**config.mk**
```make
export PLATFORM = ihp-sg13g2
export DESIGN_NAME = chunked_seq_adder_flat
export DESIGN_NICKNAME = d
export VERILOG_FILES = /design/src/rtl/chunked_seq_adder_pkg.sv /design/src/rtl/chunked_seq_adder_if.sv /design/src/rtl/chunked_seq_adder_chunk_adder.sv /design/src/rtl/chunked_seq_adder.sv /design/src/flat_wrapper.sv
export SDC_FILE = /design/constraint.sdc
export NUM_CORES = 1
export LEC_CHECK = 0
export ABC_AREA = 1
export BUFFER_PORTS_ARGS = -buffer_cell sg13g2_buf_2
export CAP_MARGIN = 20
export CELL_PAD_IN_SITES_DETAIL_PLACEMENT = 1
export CELL_PAD_IN_SITES_GLOBAL_PLACEMENT = 2
export CORE_MARGIN = 20
export CORE_UTILIZATION = 36
export CTS_CLUSTER_DIAMETER = 40
export DETAILED_ROUTE_END_ITERATION = 12
export PLACE_DENSITY_LB_ADDON = 0.05
export SYNTH_ARGS = -nofsm -noshare
export SYNTH_HDL_FRONTEND = slang
export SYNTH_SLANG_ARGS = --single-unit
```
**constraint.sdc**
```tcl
create_clock -name clk -period 2.95 [get_ports clk]
set_clock_uncertainty 0.05 [all_clocks]
set_input_delay 0.295 -clock clk [delete_from_list [all_inputs] [get_ports clk]]
set_output_delay 0.295 -clock clk [all_outputs]
set_load 0.005 [all_outputs]
```
**src/rtl/chunked_seq_adder_pkg.sv**
```systemverilog
// Shared definitions for the chunked sequential adder: FSM encoding,
// default geometry and the chunk-count helper.
package adder_pkg;

    typedef enum logic [1:0] {
        ST_IDLE = 2'd0,
        ST_ADD  = 2'd1,
        ST_DONE = 2'd2
    } state_e;

    localparam int DEF_WIDTH = 64;
    localparam int DEF_CHUNK = 16;

    function automatic int chunkCount(input int width, input int chunk);
        return (chunk > 0) ? (width / chunk) : 0;
    endfunction

endpackage

```
**src/rtl/chunked_seq_adder_if.sv**
```systemverilog
// Operand/result handshake bundle for chunked_seq_adder; the producer and
// consumer of results share the master side, the adder takes the slave side.
interface chunked_seq_adder_if
    import adder_pkg::*;
#(
    parameter int WIDTH = DEF_WIDTH
);
    logic             in_valid;
    logic             in_ready;
    logic [WIDTH-1:0] a;
    logic [WIDTH-1:0] b;
    logic             c_in;
    logic             sub;
    logic             out_valid;
    logic             out_ready;
    logic [WIDTH-1:0] sum;
    logic             c_out;
    logic             overflow;
    logic             zero;

    modport master (
        output in_valid, a, b, c_in, sub, out_ready,
        input  in_ready, out_valid, sum, c_out, overflow, zero
    );

    modport slave (
        input  in_valid, a, b, c_in, sub, out_ready,
        output in_ready, out_valid, sum, c_out, overflow, zero
    );
endinterface

```
**src/rtl/chunked_seq_adder_chunk_adder.sv**
```systemverilog
// Combinational CHUNK-bit ripple slice shared by every cycle of the
// sequential add.
module chunk_adder #(
    parameter int CHUNK = 16
) (
    input  logic [CHUNK-1:0] a,
    input  logic [CHUNK-1:0] b,
    input  logic             c_in,
    output logic [CHUNK-1:0] sum,
    output logic             c_out
);

    assign {c_out, sum} = {1'b0, a} + {1'b0, b} + {{CHUNK{1'b0}}, c_in};

endmodule

```
**src/rtl/chunked_seq_adder.sv**
```systemverilog
// Multi-cycle WIDTH-bit adder/subtractor: one CHUNK-bit slice per clock,
// LSB chunk first, carry held in a register between slices.
module chunked_seq_adder
    import adder_pkg::*;
#(
    parameter int WIDTH = DEF_WIDTH,
    parameter int CHUNK = DEF_CHUNK
) (
    input logic               clk,
    input logic               rst,
    chunked_seq_adder_if.slave bus
);

    localparam int NCHUNK = chunkCount(WIDTH, CHUNK);
    localparam int CW     = (NCHUNK > 1) ? $clog2(NCHUNK) : 1;

    generate
        if (CHUNK < 1 || CHUNK > WIDTH || (WIDTH % CHUNK) != 0) begin : g_badParams
            $error("chunked_seq_adder: WIDTH must be a positive multiple of CHUNK");
        end
    endgenerate

    state_e           stateQ;
    logic [WIDTH-1:0] aQ;
    logic [WIDTH-1:0] bQ;
    logic [WIDTH-1:0] sumQ;
    logic [WIDTH-1:0] sumD;
    logic [CW-1:0]    cntQ;
    logic             carryQ;
    logic             inReadyQ;
    logic             outValidQ;
    logic             cOutQ;
    logic             overflowQ;
    logic             zeroQ;

    logic [CHUNK-1:0] aChunk;
    logic [CHUNK-1:0] bChunk;
    logic [CHUNK-1:0] chunkSum;
    logic             chunkCarry;
    logic             lastChunk;

    // Chunk mux: select the slice addressed by the counter and splice the
    // slice result back so the flags can see the complete final sum.
    always_comb begin
        aChunk = aQ[int'(cntQ)*CHUNK +: CHUNK];
        bChunk = bQ[int'(cntQ)*CHUNK +: CHUNK];
        sumD   = sumQ;
        sumD[int'(cntQ)*CHUNK +: CHUNK] = chunkSum;
    end

    assign lastChunk = (cntQ == CW'(NCHUNK - 1));

    chunk_adder #(.CHUNK(CHUNK)) u_chunk (
        .a     (aChunk),
        .b     (bChunk),
        .c_in  (carryQ),
        .sum   (chunkSum),
        .c_out (chunkCarry)
    );

    always_ff @(posedge clk) begin
        if (rst) begin
            stateQ    <= ST_IDLE;
            aQ        <= '0;
            bQ        <= '0;
            sumQ      <= '0;
            cntQ      <= '0;
            carryQ    <= 1'b0;
            inReadyQ  <= 1'b1;
            outValidQ <= 1'b0;
            cOutQ     <= 1'b0;
            overflowQ <= 1'b0;
            zeroQ     <= 1'b0;
        end else begin
            case (stateQ)
                ST_IDLE: begin
                    if (bus.in_valid && inReadyQ) begin
                        // Subtract is a + ~b + ~borrow, so invert b and the carry here.
                        aQ       <= bus.a;
                        bQ       <= bus.sub ? ~bus.b : bus.b;
                        carryQ   <= bus.c_in ^ bus.sub;
                        cntQ     <= '0;
                        inReadyQ <= 1'b0;
                        stateQ   <= ST_ADD;
                    end
                end
                ST_ADD: begin
                    sumQ   <= sumD;
                    carryQ <= chunkCarry;
                    cntQ   <= cntQ + 1'b1;
                    if (lastChunk) begin
                        cOutQ     <= chunkCarry;
                        overflowQ <= (aQ[WIDTH-1] == bQ[WIDTH-1]) &&
                                     (sumD[WIDTH-1] != aQ[WIDTH-1]);
                        zeroQ     <= (sumD == '0);
                        outValidQ <= 1'b1;
                        stateQ    <= ST_DONE;
                    end
                end
                ST_DONE: begin
                    if (bus.out_ready) begin
                        outValidQ <= 1'b0;
                        inReadyQ  <= 1'b1;
                        stateQ    <= ST_IDLE;
                    end
                end
                default: begin
                    outValidQ <= 1'b0;
                    inReadyQ  <= 1'b1;
                    stateQ    <= ST_IDLE;
                end
            endcase
        end
    end

    assign bus.in_ready  = inReadyQ;
    assign bus.out_valid = outValidQ;
    assign bus.sum       = sumQ;
    assign bus.c_out     = cOutQ;
    assign bus.overflow  = overflowQ;
    assign bus.zero      = zeroQ;

endmodule

```
**src/flat_wrapper.sv**
```systemverilog
// flat-port wrapper written by rule: the top's interface ports become plain ports
module chunked_seq_adder_flat import adder_pkg::*;
#(
    parameter int WIDTH = DEF_WIDTH,
    parameter int CHUNK = DEF_CHUNK
)
  (clk, rst, bus_in_valid, bus_a, bus_b, bus_c_in, bus_sub, bus_out_ready, bus_in_ready, bus_out_valid, bus_sum, bus_c_out, bus_overflow, bus_zero);
  chunked_seq_adder_if #(.WIDTH(WIDTH)) bus_i ();
  input logic clk;
  input logic rst;
  input wire logic [$bits(bus_i.in_valid)-1:0] bus_in_valid;
  input wire logic [$bits(bus_i.a)-1:0] bus_a;
  input wire logic [$bits(bus_i.b)-1:0] bus_b;
  input wire logic [$bits(bus_i.c_in)-1:0] bus_c_in;
  input wire logic [$bits(bus_i.sub)-1:0] bus_sub;
  input wire logic [$bits(bus_i.out_ready)-1:0] bus_out_ready;
  output wire logic [$bits(bus_i.in_ready)-1:0] bus_in_ready;
  output wire logic [$bits(bus_i.out_valid)-1:0] bus_out_valid;
  output wire logic [$bits(bus_i.sum)-1:0] bus_sum;
  output wire logic [$bits(bus_i.c_out)-1:0] bus_c_out;
  output wire logic [$bits(bus_i.overflow)-1:0] bus_overflow;
  output wire logic [$bits(bus_i.zero)-1:0] bus_zero;
  assign bus_i.in_valid = bus_in_valid;
  assign bus_i.a = bus_a;
  assign bus_i.b = bus_b;
  assign bus_i.c_in = bus_c_in;
  assign bus_i.sub = bus_sub;
  assign bus_i.out_ready = bus_out_ready;
  assign bus_in_ready = bus_i.in_ready;
  assign bus_out_valid = bus_i.out_valid;
  assign bus_sum = bus_i.sum;
  assign bus_c_out = bus_i.c_out;
  assign bus_overflow = bus_i.overflow;
  assign bus_zero = bus_i.zero;
  chunked_seq_adder #(.WIDTH(WIDTH), .CHUNK(CHUNK)) u_core (.clk(clk), .rst(rst), .bus(bus_i));
endmodule
```
==> results.py, run 1 <==
metrics = {
    "cts": {
        "cts_buffers": 58,
        "cts_tree": "built",
        "hold_buffers": 0,
        "path_clk_slew_ns": 0.02,
        "clk_latency_ns": 0.34,
        "htreeDepth": 3,
        "cts-root-buf": "buf_8",
        "cts_buffer_depth": 3,
        "cts.sinks": 202,
    },
    "final_layout": {
        "synthToLayoutAreaGrowth_pct": 36.9,
        "final_util": 0.507,
        "drive_above_1_share": 0.201,
        "antennaDiodeCount": 0,
        "final_nets": 2067,
    },
    "worst_setup_path": {
        "arrival_ns": 2.89,
        "crit_buf_inv": 4,
        "critPathSlowestCell": "dfrbpq_2",
        "path_common_cell": "nand2_2",
        "crit_type": "reg2reg",
        "crit_path_end_kind": "flop",
        "required_ns": 3.10,
        "r2r-end": "u_core.bus.zero$_SDFFE_PP0P_",
        "critPathMaxStageDelay_ns": 0.24,
        "rrSetupSlack_ns": 0.21,
        "path_max_fanout": 8,
        "cpLargestDelayFamily": "simple AND/OR/NAND/NOR gates",
        "cp.depth": 28,
        "r2r_cells": 28,
        "start_kind": "flop",
        "worst_r2r_startpoint": "u_core.cntQ[1]$_SDFFE_PP0P_",
    },
    "sta": {
        "hold_viol": 0,
        "fanout_violations": 0,
        "setup_viol": 0,
        "maxSlewViolCount": 0,
        "worst_slew_pin_slew_ns": 0.393,
        "fmax_ghz": 0.364,
        "min_period_ns": 2.74,
        "fin_crit_sh": 0.930,
        "tns_ns": 0,
        "whs_ns": 0.126,
        "relSlewSlack": 0.843,
    },
    "min_path": {
        "worst_hold_path.endpoint": "u_core.aQ[6]$_SDFFE_PP0P_",
        "min-delay-path-class": "in2reg",
        "min_from": "bus_a[6]",
        "whs_path_depth": 3,
    },
    "synthesis": {
        "yosys_warnings": 1,
        "synth-seq-cells": 202,
        "syn-cell-area_mm2": 0.0202,
        "synth_top_area_share": 0.491,
        "synthFlopType": "dfrbpq_1",
        "syn_inst": 1376,
        "ys_seq_area_frac": 0.491,
        "yosys-top-cells-area": "dfrbpq_1 49%, o21ai_1 11%, a21oi_1 10%",
        "yosysUniqueCellTypes": 31,
        "syn_area_per_cell_um2": 14.7,
        "synth_area_leader_cell": "dfrbpq_1",
    },
    "grt": {
        "antenna_found_initial": 0,
        "grt.total_usage": 0.0913,
        "grt_pass1_wl_um": 80900,
        "gr-usage-metal3": 0.153,
        "use_metal4": 0.000504,
        "grt_use_metal2": 0.219,
        "gr-total-overflow": 0,
        "grt_pass1_vias": 11300,
        "busiest_layer": "Metal2",
        "grt_max_degree": 9,
    },
    "placed_design": {
        "io_buffers": 202,
        "gp_congestion": 0.533,
        "place_hpwl_um": 43900,
    },
    "power_and_ir_drop": {
        "p_comb_frac": 0.125,
        "power.clock.fraction": 0.461,
        "netSwitchingFraction": 0.212,
        "p_per_area_mw_per_mm2": 364,
        "p_switching_uw": 2130,
        "p_seq_frac": 0.414,
        "peakVddDrop_v": 0.00476,
        "power.internal_uw": 7920,
        "p_leak_uw": 1.67,
    },
    "die": {
        "num_tap_cells": 0,
        "coreArea_mm2": 0.0545,
        "ioPinCount": 203,
        "fp.dieW_um": 277,
        "initial_utilization": 0.370,
        "die_area_mm2": 0.0766,
        "fp.dieH_um": 277,
        "core.rowCount": 61,
    },
    "route": {
        "first_pass_iters": 4,
        "dr.first_iter.drc_count": 308,
        "vias": 10500,
        "wl_per_cell_um": 27.6,
        "drc": 0,
        "ant_nets": 0,
        "viasPerCell": 5.31,
        "wirelength_um": 54500,
    },
    "run_status": {
        "status": "finished, final reports clean",
    },
    "job": {
        "max_cap_violations": 0,
    },
}
## synthesized netlist by cell type (2+ instances only)
| cell type | n |
|---|---|
| xor2_1 | 72 |
| nor2_2 | 9 |
| buf_4 | 5 |
| o21ai_1 | 236 |
| nor3_1 | 6 |
| nand3_1 | 33 |
| nand2_1 | 115 |
| nand2b_1 | 18 |
| nor2_1 | 43 |
| a21oi_1 | 222 |
| or2_1 | 3 |
| a221oi_1 | 5 |
| a21oi_2 | 3 |
| inv_2 | 2 |
| buf_8 | 2 |
| inv_1 | 184 |
| nor2b_2 | 3 |
| xnor2_1 | 8 |
| buf_1 | 87 |
| nor2b_1 | 18 |
| and2_1 | 19 |
| a22oi_1 | 46 |
| dfrbpq_1 | 202 |
| nand2_2 | 23 |
| buf_2 | 6 |
## stage by stage
stage / cell area, um^2 / instances / power (uW) / worst slack, ns
5_1_grt: 27600 / 1977 / 10400 / -0.0462
3_3_place_gp: 23800 / 1838 / 5330 / 0.0749
6_report: 27600 / 1977 / 10000 / 0.206
4_1_cts: 27100 / 1943 / 10000 / 0.000227
2_1_floorplan: 21600 / 1577 / 4870 / 0.639
3_5_place_dp: 23800 / 1838 / 5350 / -0.00157
## worst min-delay path, delay by kind of cell
family / cells / cell delay (ns)
AOI/OAI and AO/OA: 2 / 0.11
buffers and inverters: 1 / 0.06
## how the worst max path moves through the flow
| stage | startpoint | to | slack, ns |
|---|---|---|---|
| floorplan | u_core.cntQ[0]$_SDFFE_PP0P_ | u_core.bus.zero$_SDFFE_PP0P_ | 0.64 |
| global placement | u_core.cntQ[0]$_SDFFE_PP0P_ | u_core.bus.zero$_SDFFE_PP0P_ | 0.07 |
| detailed placement | u_core.cntQ[1]$_SDFFE_PP0P_ | u_core.bus.zero$_SDFFE_PP0P_ | -0.002 |
| CTS | u_core.cntQ[1]$_SDFFE_PP0P_ | u_core.bus.zero$_SDFFE_PP0P_ | 0.0002 |
| global route | u_core.cntQ[1]$_SDFFE_PP0P_ | u_core.bus.zero$_SDFFE_PP0P_ | -0.05 |
| finish | u_core.cntQ[1]$_SDFFE_PP0P_ | u_core.bus.zero$_SDFFE_PP0P_ | 0.21 |
## cell families after synthesis
kind of cell,after synthesis,share of synthesized area
flops,202,0.491
xor+xnor,80,0.0576
other cells,1,0.000360
compound gates,513,0.237
simple gates,292,0.121
buf+inv,288,0.0931
## area by class of cell
| type | instances | area, um^2 |
|---|---|---|
| Clock buffer | 78 | 3120 |
| Clock inverter | 26 | 178 |
| Fill cell | 3843 | 26800 |
| Inverter | 187 | 1030 |
| Multi-Input combinational cell | 885 | 8500 |
| Sequential cell | 202 | 9900 |
| Tie cell | 202 | 1470 |
| Timing Repair Buffer | 397 | 3420 |
## power groups by stage
| stage | Sequential, uW | Combinational, uW | Clock (uW) |
|---|---|---|---|
| floorplan | 4140 | 732 | 0 |
| global placement | 4180 | 1140 | 0 |
| detailed placement | 4180 | 1160 | 0 |
| CTS | 4160 | 1180 | 4660 |
| global route | 4180 | 1420 | 4780 |
| finish | 4160 | 1260 | 4630 |
## sequential cells by signal, summed over array words and instances, names as in the netlist, 2 cells and up
name / cells
u_core.bus.sum: 64
u_core.aQ: 64
u_core.stateQ: 2
u_core.bQ: 64
u_core.cntQ: 2
## placed cells by master, fill, tap and decap left out, drive strengths merged, types with 5 or more instances in the layout
master	count
buf	475
o21ai	236
a21oi	225
inv	213
tiehi	202
dfrbpq	202
nand2	138
xor2	72
nor2	52
a22oi	46
nand3	33
nor2b	21
and2	19
nand2b	18
xnor2	8
nor3	7
a221oi	5
## layer usage
metal / share of wire / up-vias / wire, um
Metal2: 0.53 / 4776 / 28900
Metal5: 0 / - / 0
Metal3: 0.46 / 71 / 24800
Metal1: - / 5657 / -
Metal4: 0.014 / 0 / 750
## repair_timing
action                     4_1_cts  5_1_grt
setup buffers                    1       34
gates resized for setup          1       47
pin swaps                        0       24
setup endpoints to repair        1        6
Power figures use the tool's default switching activity.
==> run 2: changes to the inputs <==
--- a/config.mk
+++ b/config.mk
@@ -5,13 +5,13 @@
 export SDC_FILE = /design/constraint.sdc
 export NUM_CORES = 1
 export LEC_CHECK = 0
-export ABC_AREA = 1
+export ABC_AREA = 0
 export BUFFER_PORTS_ARGS = -buffer_cell sg13g2_buf_2
 export CAP_MARGIN = 20
 export CELL_PAD_IN_SITES_DETAIL_PLACEMENT = 1
 export CELL_PAD_IN_SITES_GLOBAL_PLACEMENT = 2
 export CORE_MARGIN = 20
-export CORE_UTILIZATION = 36
+export CORE_UTILIZATION = 37
 export CTS_CLUSTER_DIAMETER = 40
 export DETAILED_ROUTE_END_ITERATION = 12
 export PLACE_DENSITY_LB_ADDON = 0.05
==> run 2 against run 1 <==
  * Final cell count down 7.4%
  * Die area fell by 1.2%
  * Core utilization shrank 0.71 points
  * Clock power shrank 5.4%
  * Setup slack gained 0.071 ns
  * Area after synthesis increased by 1.4%
  * Sequential share of layout area rose by 0.72 points
  * Via count decreased by 4.7%
  * Sequential cell count stayed put
  * Count of clock-buffer cells in the layout shrank 8
  * Critical endpoint unchanged
  * Largest cell class unchanged
  * Largest power group unchanged
  * Highest routed layer unchanged
==> results.py, run 2 <==
metrics = {
    "worst_setup_path": {
        "crit_path_end_kind": "flop",
        "arrival_ns": 2.83,
        "cpLargestDelayFamily": "compound AO/OA/AOI/OAI gates",
        "critPathMaxStageDelay_ns": 0.31,
        "critPathSlowestCell": "a221oi_1",
        "crit_type": "reg2reg",
        "path_common_cell": "o21ai_1",
        "crit_buf_inv": 2,
        "crit_chain": "buf_8 -> buf_1 -> mux4_1 -> nand2_1 -> and2_1 -> a221oi_1 -> nor3_2 -> o21ai_1 -> xnor2_1 -> o21ai_1 -> a21oi_1 -> nor4_1 -> nand4_1 -> o21ai_1",
        "path_max_fanout": 6,
        "required_ns": 3.10,
        "start_kind": "flop",
    },
    "grt": {
        "grt_max_degree": 9,
        "grt.total_usage": 0.0912,
        "gr-total-overflow": 0,
        "use_metal4": 0.00107,
        "gr-usage-metal3": 0.146,
        "grt_pass1_vias": 11000,
        "antenna_found_initial": 0,
        "grt_use_metal2": 0.226,
        "grt_pass1_wl_um": 80500,
        "busiest_layer": "Metal2",
    },
    "synthesis": {
        "synthFlopType": "dfrbpq_1",
        "syn-cell-area_mm2": 0.0204,
        "synth_top_area_share": 0.484,
        "yosys-top-cells-area": "dfrbpq_1 48%, nand2_1 9.2%, nor2_1 7.4%",
        "synth_area_leader_cell": "dfrbpq_1",
        "syn_area_per_cell_um2": 15.9,
        "syn_inst": 1285,
        "yosys_warnings": 1,
        "ys_top_cells_by_count": "259 x nand2_1, 208 x nor2_1, 202 x dfrbpq_1",
        "yosysUniqueCellTypes": 34,
        "synth-seq-cells": 202,
        "yosysMostFrequentCell": "nand2_1",
        "ys_seq_area_frac": 0.484,
    },
    "job": {
        "max_cap_violations": 0,
    },
    "route": {
        "ant_nets": 0,
        "wirelength_um": 53200,
        "vias": 10000,
        "wl_per_cell_um": 29.1,
        "viasPerCell": 5.47,
        "dr.first_iter.drc_count": 436,
        "first_pass_iters": 4,
        "drc": 0,
    },
    "power_and_ir_drop": {
        "p_leak_uw": 1.69,
        "power.total_uw": 9240,
        "p_per_area_mw_per_mm2": 341,
        "peakVddDrop_v": 0.00570,
    },
    "die": {
        "die_area_mm2": 0.0757,
        "fp.dieW_um": 275,
        "ioPinCount": 203,
        "fp.dieH_um": 275,
        "num_tap_cells": 0,
        "core.rowCount": 61,
        "initial_utilization": 0.378,
        "coreArea_mm2": 0.0541,
    },
    "sta": {
        "fmax_ghz": 0.374,
        "worst_slew_pin_slew_ns": 0.517,
        "rsz0062_at_grt": "no",
        "whs_ns": 0.0862,
        "fanout_violations": 0,
        "hold_viol": 0,
        "setup_viol": 0,
        "fin_crit_sh": 0.906,
        "tns_ns": 0,
        "fin_ws_ns": 0.276,
        "relSlewSlack": 0.794,
        "min_period_ns": 2.67,
        "maxSlewViolCount": 0,
    },
    "cts": {
        "cts_tree": "built",
        "cts.sinks": 202,
        "cts_buffers": 59,
        "cts-root-buf": "buf_8",
        "clk_latency_ns": 0.33,
        "path_clk_slew_ns": 0.02,
        "cts_buffer_depth": 3,
        "htreeDepth": 3,
    },
    "min_path": {
        "min-delay-path-class": "in2reg",
    },
    "placed_design": {
        "place_hpwl_um": 43200,
        "gp_congestion": 0.536,
        "io_buffers": 202,
        "pre_cts_ws_ns": 0.181,
    },
    "final_layout": {
        "final_nets": 1921,
        "drive_above_1_share": 0.167,
        "synthToLayoutAreaGrowth_pct": 32.4,
        "fillCellCount": 3718,
        "final_common_cell": "nand2_1",
        "layout_common_cells": "259 x nand2_1, 208 x nor2_1, 206 x buf_2",
        "antennaDiodeCount": 0,
    },
    "run_status": {
        "status": "finished, final reports clean",
    },
}
-- run 2: worst paths after layout --
check                           cells past startpoint                            to                         from  slack (ns)
worst max-delay path                               14  u_core.bus.zero$_SDFFE_PP0P_  u_core.cntQ[0]$_SDFFE_PP0P_        0.28
worst min-delay path                                3     u_core.aQ[2]$_SDFFE_PP0P_                     bus_a[2]        0.09
worst max register to register                     14  u_core.bus.zero$_SDFFE_PP0P_  u_core.cntQ[0]$_SDFFE_PP0P_        0.28
worst min register to register                      2    u_core.aQ[44]$_SDFFE_PP0P_   u_core.aQ[44]$_SDFFE_PP0P_        0.25
-- run 2: per-stage QoR --
stage / area (um^2) / std cells / util
after detailed placement: 23900 / 1722 / 0.441
after global routing: 27100 / 1830 / 0.500
after CTS: 27000 / 1826 / 0.499
final: 27100 / 1830 / 0.500
after global placement: 23900 / 1722 / 0.441
after floorplan: 21900 / 1486 / -
-- run 2: cells by family after synthesis --
group | share of synthesized area
compound gates | 0.0874
xor+xnor | 0.0675
buf+inv | 0.0460
flops | 0.484
mux | 0.0641
other cells | 0.000355
simple gates | 0.251
-- run 2: tightest hold or removal path, stage by stage --
cell	delay, ns
buf_2	0.06
nand2_1	0.03
a21oi_1	0.05
-- run 2: what timing repair did --
item                       4_1_cts  5_1_grt
hold buffers                     0        0
setup buffers                    0        4
gates resized for setup          0        3
setup endpoints to repair        0        6
-- run 2: cell type report --
type                            instances  area [um^2]  share of cell area
Tie cell                              202         1470              0.0542
Sequential cell                       202         9900               0.366
Clock buffer                           70         2870               0.106
Timing Repair Buffer                  339         2870               0.106
Multi-Input combinational cell        967         9610               0.355
Inverter                               16         87.1             0.00322
Clock inverter                         34          265             0.00979
-- run 2: report_power, final --
group	switching [uW]	internal, uW
combinational	514	361
clock	1230	3140
sequential	74.0	3910
total	1820	7420
-- run 2: layer usage --
layer | share of wire | wire (um)
Metal2 | 0.54 | 28900
Metal3 | 0.44 | 23600
Metal4 | 0.013 | 703
Metal5 | 0 | 0
==> run 3: changes to the inputs <==
--- a/config.mk
+++ b/config.mk
@@ -10,6 +10,7 @@
 export CAP_MARGIN = 20
 export CELL_PAD_IN_SITES_DETAIL_PLACEMENT = 1
 export CELL_PAD_IN_SITES_GLOBAL_PLACEMENT = 2
+export CORE_ASPECT_RATIO = 0.9
 export CORE_MARGIN = 20
 export CORE_UTILIZATION = 37
 export CTS_CLUSTER_DIAMETER = 40
==> run 3 against run 2 <==
  * Core utilization hardly changed
  * Sequential cell count stayed put
  * Fmax is 3.8% lower
  * Clock power hardly changed
  * Largest cell class unchanged
  * Largest power group unchanged
==> results.py, run 3 (synthesized netlist as in run 2, its figures left out) <==
metrics = {
    "grt": {
        "grt_max_degree": 9,
        "antenna_found_initial": 0,
        "grt_pass1_vias": 11100,
        "grt.total_usage": 0.0930,
        "grt_pass1_wl_um": 81500,
        "gr-total-overflow": 0,
    },
    "final_layout": {
        "final_nets": 1937,
        "synthToLayoutAreaGrowth_pct": 32.7,
        "layout_common_cells": "259 x nand2_1, 214 x buf_2, 208 x nor2_1",
        "final_common_cell": "nand2_1",
        "stdcell_count": 1839,
        "multiInputGateArea_mm2": 0.00961,
        "drive_above_1_share": 0.169,
        "regArea_mm2": 0.00990,
        "fillCellCount": 3703,
        "antennaDiodeCount": 0,
    },
    "sta": {
        "min_period_ns": 2.78,
        "fin_crit_sh": 0.942,
        "whs_ns": 0.101,
        "fanout_violations": 0,
        "tns_ns": 0,
        "worst_slew_pin_slew_ns": 0.370,
        "setup_viol": 0,
        "fmax_ghz": 0.360,
        "relSlewSlack": 0.852,
        "hold_viol": 0,
        "maxSlewViolCount": 0,
    },
    "cts": {
        "cts-root-buf": "buf_8",
        "htreeDepth": 3,
        "cts.sinks": 202,
        "cts_tree": "built",
        "cts_buffers": 57,
        "cts_buffer_depth": 3,
        "path_clk_slew_ns": 0.03,
        "clk_latency_ns": 0.32,
    },
    "worst_setup_path": {
        "crit_path_end_kind": "flop",
        "crit_type": "reg2reg",
        "r2r_cells": 16,
        "critPathSlowestCell": "mux4_1",
        "arrival_ns": 2.92,
        "cpLargestDelayFamily": "simple AND/OR/NAND/NOR gates",
        "path_common_cell": "o21ai_1",
        "rrSetupSlack_ns": 0.17,
        "start_kind": "flop",
        "required_ns": 3.09,
        "worst_r2r_startpoint": "u_core.cntQ[0]$_SDFFE_PP0P_",
        "crit_chain": "buf_2 -> buf_2 -> mux4_1 -> buf_1 -> nor2_1 -> a21oi_1 -> o21ai_1 -> xnor2_1 -> buf_1 -> nor3_1 -> nor3_1 -> o21ai_1 -> nand4_1 -> nor4_1 -> nand4_1 -> o21ai_1",
        "path_max_fanout": 7,
        "critPathMaxStageDelay_ns": 0.31,
        "r2r-end": "u_core.bus.zero$_SDFFE_PP0P_",
        "crit_buf_inv": 4,
    },
    "route": {
        "dr.first_iter.drc_count": 391,
        "vias": 10100,
        "wirelength_um": 53900,
        "wl_per_cell_um": 29.3,
        "drc": 0,
        "ant_nets": 0,
        "viasPerCell": 5.48,
        "first_pass_iters": 4,
    },
    "run_status": {
        "status": "finished, final reports clean",
    },
    "placed_design": {
        "io_buffers": 202,
        "gp_congestion": 0.526,
        "place_hpwl_um": 43500,
        "numPlacedInstances": 1729,
    },
    "min_path": {
        "min_from": "bus_a[24]",
        "min-delay-path-class": "in2reg",
        "whs_path_depth": 3,
        "worst_hold_path.endpoint": "u_core.aQ[24]$_SDFFE_PP0P_",
    },
    "power_and_ir_drop": {
        "p_leak_uw": 1.69,
        "peakVddDrop_v": 0.0113,
        "p_per_area_mw_per_mm2": 340,
    },
    "die": {
        "die_area_mm2": 0.0757,
        "fp.dieW_um": 288,
        "initial_utilization": 0.377,
        "ioPinCount": 203,
        "coreArea_mm2": 0.0542,
        "num_tap_cells": 0,
        "fp.dieH_um": 263,
        "core.rowCount": 58,
    },
    "job": {
        "max_cap_violations": 0,
    },
}
[run 3: report_power, final]
group | internal [uW] | switching [uW] | total [uW]
Combinational | 369 | 526 | 895
Clock | 3150 | 1200 | 4350
Sequential | 3910 | 71.4 | 3980
[run 3: how the worst max path moves through the flow]
stage / slack (ns) / cells after the start / end / start
finish: 0.17 / 16 / u_core.bus.zero$_SDFFE_PP0P_ / u_core.cntQ[0]$_SDFFE_PP0P_
global placement: 0.25 / 14 / u_core.bus.zero$_SDFFE_PP0P_ / u_core.cntQ[0]$_SDFFE_PP0P_
detailed placement: 0.14 / 13 / u_core.bus.zero$_SDFFE_PP0P_ / u_core.cntQ[1]$_SDFFE_PP0P_
floorplan: 0.65 / 15 / u_core.bus.zero$_SDFFE_PP0P_ / u_core.cntQ[0]$_SDFFE_PP0P_
global route: -0.008 / 16 / u_core.bus.zero$_SDFFE_PP0P_ / u_core.cntQ[0]$_SDFFE_PP0P_
CTS: 0.11 / 13 / u_core.bus.zero$_SDFFE_PP0P_ / u_core.cntQ[1]$_SDFFE_PP0P_
[run 3: cell type report]
cell class / count / area share
timing repair buffer: 357 / 0.111
multi-input combinational: 967 / 0.354
sequential: 202 / 0.365
clock inverter: 20 / 0.00589
clock buffer: 75 / 0.107
inverter: 16 / 0.00321
tie: 202 / 0.0540
[run 3: what timing repair did]
item / CTS / global route
hold buffers: 0 / 0
resized for setup: 0 / 5
endpoints found under the setup margin: 0 / 14
hold endpoints to repair: 0 / 0
setup buffers: 0 / 15
[run 3: through the flow]
step	instance area [um^2]	power, uW	util	worst slack [ns]
final	27100	9230	0.501	0.170
after global routing	27100	9510	0.501	-0.00768
after CTS	27000	9270	0.498	0.111
after detailed placement	23900	4900	0.442	0.145
after global placement	23900	4890	0.442	0.250
after floorplan	21900	4560	-	0.654
[run 3: layer usage]
metal   part of all wire  track usage  wire [um]
Metal2              0.53        0.225      28500
Metal3              0.46        0.154      24500
Metal5                 0            0          0
Metal4             0.016            0        844
[run 3: worst reg2reg max path, stage delays in order (launching register included)]
cell and delay [ns]:
dfrbpq_1 0.18, buf_2 0.16, buf_2 0.22, mux4_1 0.32, buf_1 0.15, nor2_1 0.12
a21oi_1 0.09, o21ai_1 0.06, xnor2_1 0.20, buf_1 0.12, nor3_1 0.10, nor3_1 0.06
o21ai_1 0.13, nand4_1 0.16, nor4_1 0.18, nand4_1 0.22, o21ai_1 0.14
